## src/rtl/param_datapath_pkg.sv

```systemverilog
// Shared encodings for param_datapath: PC sequencing modes, ZN flag codes,
// ALU opcodes and the opcodes that drive the index register.
package param_datapath_pkg;

    typedef enum logic [1:0] {
        PC_INC = 2'b00,
        PC_JMP = 2'b01,
        PC_BR  = 2'b10,
        PC_RET = 2'b11
    } pc_mode_e;

    localparam logic [1:0] ZN_NONE = 2'b00;
    localparam logic [1:0] ZN_NEG  = 2'b01;
    localparam logic [1:0] ZN_ZERO = 2'b10;

    // ALU opcodes: a = ALU input register, b = selected accumulator
    localparam logic [4:0] OP_PASS = 5'b00000;
    localparam logic [4:0] OP_ADD  = 5'b00001;
    localparam logic [4:0] OP_SUB  = 5'b00010;
    localparam logic [4:0] OP_AND  = 5'b00011;
    localparam logic [4:0] OP_OR   = 5'b00100;
    localparam logic [4:0] OP_XOR  = 5'b00101;
    localparam logic [4:0] OP_NOT  = 5'b00110;
    localparam logic [4:0] OP_SHL  = 5'b00111;
    localparam logic [4:0] OP_SHR  = 5'b01000;

    localparam logic [4:0] OP_INDR_LD   = 5'b11101;
    localparam logic [4:0] OP_INDR_ADD0 = 5'b11000;
    localparam logic [4:0] OP_INDR_ADD1 = 5'b11001;

endpackage

```

## src/rtl/alu.sv

```systemverilog
// Accumulator ALU: combines the ALU input register (a) with the selected
// accumulator (b). Opcodes without an ALU meaning return b unchanged.
module alu
    import param_datapath_pkg::*;
#(
    parameter int DATA_W = 16
) (
    input  logic [4:0]               opcode,
    input  logic signed [DATA_W-1:0] a,
    input  logic signed [DATA_W-1:0] b,
    output logic signed [DATA_W-1:0] y
);

    always_comb begin
        y = b;
        case (opcode)
            OP_PASS: y = a;
            OP_ADD:  y = b + a;
            OP_SUB:  y = b - a;
            OP_AND:  y = b & a;
            OP_OR:   y = b | a;
            OP_XOR:  y = b ^ a;
            OP_NOT:  y = ~a;
            OP_SHL:  y = b <<< 1;
            OP_SHR:  y = b >>> 1;
            default: y = b;
        endcase
    end

endmodule

```

## src/rtl/dp_ret_stack.sv

```systemverilog
// LIFO return-address stack. Overflowing push / underflowing pop are dropped
// and flagged with a one-cycle err pulse; pop_data always shows the top entry.
module dp_ret_stack #(
    parameter int PC_W        = 11,
    parameter int STACK_DEPTH = 8
) (
    input  logic            CLOCK,
    input  logic            RESETn,
    input  logic            push,
    input  logic            pop,
    input  logic [PC_W-1:0] push_data,
    output logic [PC_W-1:0] pop_data,
    output logic            full,
    output logic            empty,
    output logic            err
);

    localparam int SPW = $clog2(STACK_DEPTH);
    localparam logic [SPW:0] DEPTH_CNT = (SPW + 1)'(STACK_DEPTH);
    localparam logic [SPW:0] ONE_CNT   = (SPW + 1)'(1);

    logic [PC_W-1:0] mem [STACK_DEPTH];
    logic [SPW:0]    count_q;
    logic [SPW-1:0]  top_idx;

    assign full     = (count_q == DEPTH_CNT);
    assign empty    = (count_q == '0);
    assign top_idx  = SPW'(count_q - ONE_CNT);
    assign pop_data = mem[top_idx];

    always_ff @(posedge CLOCK or negedge RESETn) begin
        if (!RESETn) begin
            count_q <= '0;
            err     <= 1'b0;
        end else begin
            err <= (push && full) || (pop && empty);
            if (push && !full)
                count_q <= count_q + ONE_CNT;
            else if (pop && !empty)
                count_q <= count_q - ONE_CNT;
        end
    end

    // Entry storage carries no reset; the pointer alone defines validity
    always_ff @(posedge CLOCK) begin
        if (push && !full)
            mem[count_q[SPW-1:0]] <= push_data;
    end

endmodule

```

## src/rtl/param_datapath.sv

```systemverilog
// Program-counter sequencer, NACC-entry accumulator bank with ALU, and index
// register. Define PARAM_DATAPATH_RET_STACK_EN to enable CALL/return support.
module param_datapath
    import param_datapath_pkg::*;
#(
    parameter  int DATA_W      = 16,
    parameter  int PC_W        = 11,
    parameter  int NACC        = 4,
    parameter  int STACK_DEPTH = 8,
    localparam int AW          = (NACC > 1) ? $clog2(NACC) : 1
) (
    input  logic              CLOCK,
    input  logic              RESETn,
    input  logic              HOLDn,
    input  logic              EN_PC,
    input  logic [1:0]        PC_MODE,
    input  logic              CALL,
    input  logic [4:0]        OPCODE,
    input  logic [PC_W-1:0]   OPERAND,
    input  logic              SEL_OP_MEM,
    input  logic              EN_IN,
    input  logic              EN_ACC,
    input  logic [AW-1:0]     ACC_SEL,
    input  logic              EN_INDR,
    input  logic [DATA_W-1:0] PRDATA,
    output logic [PC_W-1:0]   PC,
    output logic [DATA_W-1:0] ACC,
    output logic [1:0]        ZN,
    output logic [7:0]        INDR,
    output logic              PC_OF,
    output logic              PC_UF,
    output logic              STK_FULL,
    output logic              STK_EMPTY,
    output logic              STK_ERR
);

`ifdef PARAM_DATAPATH_RET_STACK_EN
    localparam logic STACK_EN = 1'b1;
`else
    localparam logic STACK_EN = 1'b0;
`endif

    logic [PC_W-1:0]          pc_q, pc_d, stk_data;
    logic [PC_W:0]            inc_sum, br_sum;
    logic                     pc_of_p1, pc_uf_p1, of_d, uf_d;
    logic                     push, pop, stk_full, stk_empty, stk_err;
    logic signed [DATA_W-1:0] acc_q [NACC];
    logic signed [DATA_W-1:0] in_q, alu_y, acc_sel_v;
    logic [AW-1:0]            sel;
    logic [1:0]               zn_p1;
    logic [7:0]               indr_q, op8;

    function automatic logic signed [DATA_W-1:0] sext_operand(input logic [PC_W-1:0] v);
        return DATA_W'($signed(v));
    endfunction

    function automatic logic [1:0] zn_of(input logic signed [DATA_W-1:0] v);
        if (v == '0)
            return ZN_ZERO;
        if (v[DATA_W-1])
            return ZN_NEG;
        return ZN_NONE;
    endfunction

    // Bit PC_W of the branch sum is a carry/borrow; the offset sign says which
    assign inc_sum = {1'b0, pc_q} + {{PC_W{1'b0}}, 1'b1};
    assign br_sum  = {1'b0, pc_q} + {OPERAND[PC_W-1], OPERAND};

    always_comb begin
        pc_d = pc_q;
        of_d = 1'b0;
        uf_d = 1'b0;
        push = 1'b0;
        pop  = 1'b0;
        if (EN_PC && HOLDn) begin
            case (pc_mode_e'(PC_MODE))
                PC_INC: {of_d, pc_d} = inc_sum;
                PC_JMP: begin
                    pc_d = OPERAND;
                    push = STACK_EN & CALL;
                end
                PC_BR: begin
                    pc_d = br_sum[PC_W-1:0];
                    of_d = br_sum[PC_W] & ~OPERAND[PC_W-1];
                    uf_d = br_sum[PC_W] & OPERAND[PC_W-1];
                end
                PC_RET: begin
                    pop = STACK_EN;
                    if (STACK_EN && !stk_empty)
                        pc_d = stk_data;
                    else
                        {of_d, pc_d} = inc_sum;
                end
            endcase
        end
    end

    always_ff @(posedge CLOCK or negedge RESETn) begin
        if (!RESETn) begin
            pc_q     <= '0;
            pc_of_p1 <= 1'b0;
            pc_uf_p1 <= 1'b0;
        end else begin
            pc_q     <= pc_d;
            pc_of_p1 <= of_d;
            pc_uf_p1 <= uf_d;
        end
    end

    dp_ret_stack #(
        .PC_W        (PC_W),
        .STACK_DEPTH (STACK_DEPTH)
    ) u_stack (
        .CLOCK     (CLOCK),
        .RESETn    (RESETn),
        .push      (push),
        .pop       (pop),
        .push_data (inc_sum[PC_W-1:0]),
        .pop_data  (stk_data),
        .full      (stk_full),
        .empty     (stk_empty),
        .err       (stk_err)
    );

    assign sel       = (NACC > 1) ? ACC_SEL : '0;
    assign acc_sel_v = acc_q[sel];

    alu #(
        .DATA_W (DATA_W)
    ) u_alu (
        .opcode (OPCODE),
        .a      (in_q),
        .b      (acc_sel_v),
        .y      (alu_y)
    );

    always_ff @(posedge CLOCK or negedge RESETn) begin
        if (!RESETn) begin
            in_q <= '0;
        end else if (EN_IN) begin
            in_q <= SEL_OP_MEM ? sext_operand(OPERAND) : $signed(PRDATA);
        end
    end

    always_ff @(posedge CLOCK or negedge RESETn) begin
        if (!RESETn) begin
            for (int i = 0; i < NACC; i++)
                acc_q[i] <= '0;
        end else if (EN_ACC) begin
            acc_q[sel] <= alu_y;
        end
    end

    // ZN reflects the accumulator as it stood before this edge
    always_ff @(posedge CLOCK or negedge RESETn) begin
        if (!RESETn)
            zn_p1 <= ZN_NONE;
        else
            zn_p1 <= zn_of(acc_sel_v);
    end

    assign op8 = 8'(OPERAND);

    always_ff @(posedge CLOCK or negedge RESETn) begin
        if (!RESETn) begin
            indr_q <= '0;
        end else if (EN_INDR) begin
            case (OPCODE)
                OP_INDR_LD:   indr_q <= PRDATA[7:0];
                OP_INDR_ADD0,
                OP_INDR_ADD1: indr_q <= indr_q + op8;
                default:      indr_q <= indr_q;
            endcase
        end
    end

    assign PC        = pc_q;
    assign ACC       = acc_sel_v;
    assign ZN        = zn_p1;
    assign INDR      = indr_q;
    assign PC_OF     = pc_of_p1;
    assign PC_UF     = pc_uf_p1;
    assign STK_FULL  = stk_full;
    assign STK_EMPTY = stk_empty;
    assign STK_ERR   = stk_err;

endmodule

```

## config.mk

```make
export PLATFORM = asap7
export DESIGN_NAME = param_datapath
export DESIGN_NICKNAME = d
export VERILOG_FILES = /design/src/rtl/param_datapath_pkg.sv /design/src/rtl/alu.sv /design/src/rtl/dp_ret_stack.sv /design/src/rtl/param_datapath.sv
export SDC_FILE = /design/constraint.sdc
export NUM_CORES = 1
export LEC_CHECK = 0
export BUFFER_PORTS_ARGS = -buffer_cell BUFx2_ASAP7_75t_R
export CORE_ASPECT_RATIO = 1.1
export CORE_MARGIN = 2
export CORE_UTILIZATION = 52
export CORNER = TC
export DETAILED_ROUTE_END_ITERATION = 10
export PLACE_DENSITY_LB_ADDON = 0.2
export SLEW_MARGIN = 20
export SYNTH_ARGS = -nofsm -noshare
export SYNTH_HDL_FRONTEND = slang
export SYNTH_SLANG_ARGS = --single-unit
```

## constraint.sdc

```tcl
# times in ps, capacitances in fF
create_clock -name CLOCK -period 460 [get_ports CLOCK]
set_clock_uncertainty 5 [all_clocks]
set_input_delay 23 -clock CLOCK [delete_from_list [all_inputs] [get_ports CLOCK]]
set_output_delay 23 -clock CLOCK [all_outputs]
set_load 0.5 [all_outputs]
```

==> results.yml <==
outcome:
  status: "finished, violations left"
  violations: "negative setup slack"
global_routing:
  grt_pass1_vias: 10078
  overflow: 0
  grt_max_degree: 41
  grt_pass1_wl_um: 5210
  grt_usage: 0.0982
synthesis:
  ys_types: 55
  yosys-top-cells-area: "DFFASRHQNx1 29%, AO21x1 6.7%, NAND2x1 6.0%"
  synth_top_cell_area_share: 0.288
  syn_avg_cell_area_um2: 0.129
  yosys.area.top_type: "DFFASRHQNx1"
  async_flop_share: 1.00
  yosysWarningCount: 1
  syn_area_um2: 136
  ys_seq_area_frac: 0.288
  synth.cells.most_frequent: "117 x INVx1, 104 x AO21x1, 103 x DFFASRHQNx1"
  synth_most_common_cell: "INVx1"
  synthCells: 1055
  ys_seq_elements: 103
  synth_ff_type: "DFFASRHQNx1"
finish:
  final_core_util: 0.633
  drive_above_1_share: 0.430
  nets: 1423
  n_antenna_cell: 0
  areaGrowthSynthToFinish_pct: 19.8
route:
  ant_nets: 0
  drcViolationCount: 0
  num_vias: 11248
  firstDrtPassIters: 6
  wl_per_cell_um: 2.26
  drt_iter0_markers: 219
  wl_um: 3380
  viasPerCell: 7.51
cts:
  cts.htree.levels: 3
  clk_latency_ps: 69
  cts_max_path_buffers: 2
  clkTransAtPathRegs_ps: 30
  cts.sinks: 103
  cts_tree: "done"
  cts_buffers: 9
  clockRootBuffer: "BUFx4"
setup_path:
  crit_path_frequent_cell: "AO211x2"
  crit_arrival_ps: 548
  path_cells: "INVx4 -> OA31x2 -> XNOR2x2 -> FAx1 -> INVx1 -> AO33x2 -> AO22x2 -> AO211x2 -> AO211x2 -> AO21x1 -> AND3x2 -> XNOR2x1 -> OA221x2 -> AO21x2"
  cp-end-kind: "flip-flop"
  crit_path_top_delay_cell: "DFFASRHQNx1"
  crit_required_ps: 520
  crit_type: "reg2reg"
  r2r_slack_ps: -28
  crit_path_start_kind: "flip-flop"
  cp_max_fo: 5
  slowest_delay_ps: 85
power_and_ir_drop:
  swShare: 0.379
  p_int_uw: 703
  power_density_mw_per_mm2: 6960
  p_seq_frac: 0.309
  netSwitchingPower_uw: 428
  irDropWorstVdd_mv: 2.88
  power.leakage_nw: 119
  pwr-share-comb: 0.563
  p_clk_frac: 0.128
sta:
  final.period_utilization: 1.06
  clock.fmax_mhz: 2050
  fin_crit_ps: 488
  rsz0062_at_grt: "yes"
  slew_headroom: 0.317
  holdWs_ps: 3.14
  hold_viol: 0
  maxSlewViolCount: 0
  worst_slack_ps: -28.3
  worst_slew_pin_slew_ps: 218
  final.setup.tns_ps: -451
  setup_viol: 31
die:
  die-area_um2: 406
  die_y_um: 20.9
  core_um2: 257
  ios: 87
  dieWidth_um: 19.4
  num_rows: 62
  start_util: 0.528
hold_path:
  hold_class: "in2reg"
placed_design:
  io_buffers: 82
  dp_hpwl_um: 2620
  place_congestion: 0.571
run:
  drv_cap: 0
## timing repair
| action | in CTS | in global routing |
|---|---|---|
| setup buffers | 7 | 5 |
| pin swaps | 14 | 17 |
| hold buffers | 57 | 0 |
| hold endpoints to repair | 76 | 0 |
| setup endpoints to repair | 38 | 47 |
| resized for setup | 5 | 8 |
## state kept, by name, indices dropped and copies added, names as in the netlist
register  count
in_q         16
PC_UF         1
ZN            2
PC           11
PC_OF         1
acc_q        64
INDR          8
## cell type report
cell class / instances / area [um2]
Sequential cell: 103 / 39.0
Tap cell: 124 / 3.62
Clock inverter: 2 / 0.175
Tie cell: 106 / 4.64
Timing Repair Buffer: 273 / 22.6
Multi-Input combinational cell: 755 / 85.6
Fill cell: 1437 / 94.2
Inverter: 121 / 5.44
Clock buffer: 13 / 1.44
## stage by stage
step	instance area, um2	instances	worst slack [ps]	power, mW
floorplan	140	1159	-35.6	0.816
global placement	155	1413	-18.7	0.959
detailed placement	155	1413	-20.9	0.964
CTS	162	1492	-27.8	1.12
global route	163	1497	-38.4	1.17
finish	163	1497	-28.3	1.13
## power groups by stage
| stage | clock (mW) | combinational, mW | sequential, mW |
|---|---|---|---|
| after floorplan | 0 | 0.468 | 0.349 |
| after global placement | 0 | 0.604 | 0.355 |
| after detailed placement | 0 | 0.608 | 0.355 |
| after CTS | 0.147 | 0.628 | 0.349 |
| after global routing | 0.154 | 0.663 | 0.353 |
| final | 0.145 | 0.637 | 0.349 |
## cells by family after synthesis
group,count (synthesis),share of synthesized area
buffers and inverters,195,0.0865
adder cells (fa/ha/maj),29,0.0329
AND/OR/NAND/NOR,307,0.213
AO/OA/AOI/OAI,369,0.319
XOR/XNOR,50,0.0601
other,2,0.000645
flip-flops,103,0.288
## path summary, 6_finish.rpt
path                            startpoint   endpoint  depth (start not counted)
worst max-delay path               in_q[0]  acc_q[14]                         14
worst min-delay path            OPERAND[7]      PC[7]                          3
worst max register to register     in_q[0]  acc_q[14]                         14
worst min register to register    in_q[10]   in_q[10]                          1
max in group asynchronous           RESETn    INDR[3]                          4
min in group asynchronous           RESETn    INDR[7]                          4
## layer usage
metal | track usage | routed length (um) | vias to the layer above
M7 | 0 | 0 | -
M6 | 0 | 2 | 0
M5 | 0.0164 | 54 | 2
M4 | 0.0243 | 334 | 60
M3 | 0.223 | 1810 | 715
M2 | 0.208 | 1180 | 6266
M1 | - | - | 4205
## cells in the final DEF, fill, tap and decap left out, types with 6 or more instances in the layout
cell | Yosys | layout
NAND3x1 | 7 | 6
AND5x1 | 7 | 6
AO22x2 | 4 | 6
OA211x2 | 49 | 49
MAJx2 | 20 | 20
FAx1 | 9 | 9
OR5x1 | 6 | 6
AO211x2 | 9 | 9
DFFASRHQNx1 | 103 | 103
XNOR2x1 | 9 | 9
AND2x2 | 59 | 56
AO221x1 | 17 | 16
OR4x1 | 13 | 13
BUFx4 | 0 | 9
AO32x1 | 12 | 12
BUFx3 | 10 | 122
XNOR2x2 | 29 | 29
OR2x2 | 21 | 21
TIEHIx1 | 1 | 104
AO21x1 | 104 | 103
BUFx6f | 7 | 13
NAND2x1 | 93 | 91
OR3x1 | 29 | 29
AND4x1 | 7 | 7
INVx1 | 117 | 114
AO22x1 | 16 | 14
OAI21x1 | 28 | 28
OA21x2 | 48 | 48
BUFx2 | 53 | 140
XOR2x2 | 12 | 12
AO222x2 | 10 | 10
AND3x1 | 28 | 27
NOR2x1 | 28 | 28
AOI21x1 | 44 | 44
## critical path, delay by kind of cell (launching register included)
| family | cells | cell delay, ps |
|---|---|---|
| and+or+nand+nor | 1 | 21 |
| xor gates and xnor gates | 2 | 58 |
| AOI/OAI and AO/OA | 8 | 253 |
| buffers and inverters | 2 | 31 |
| adders and majority gates | 1 | 28 |
| DFF | 1 | 85 |
Power figures use the tool's default switching activity.
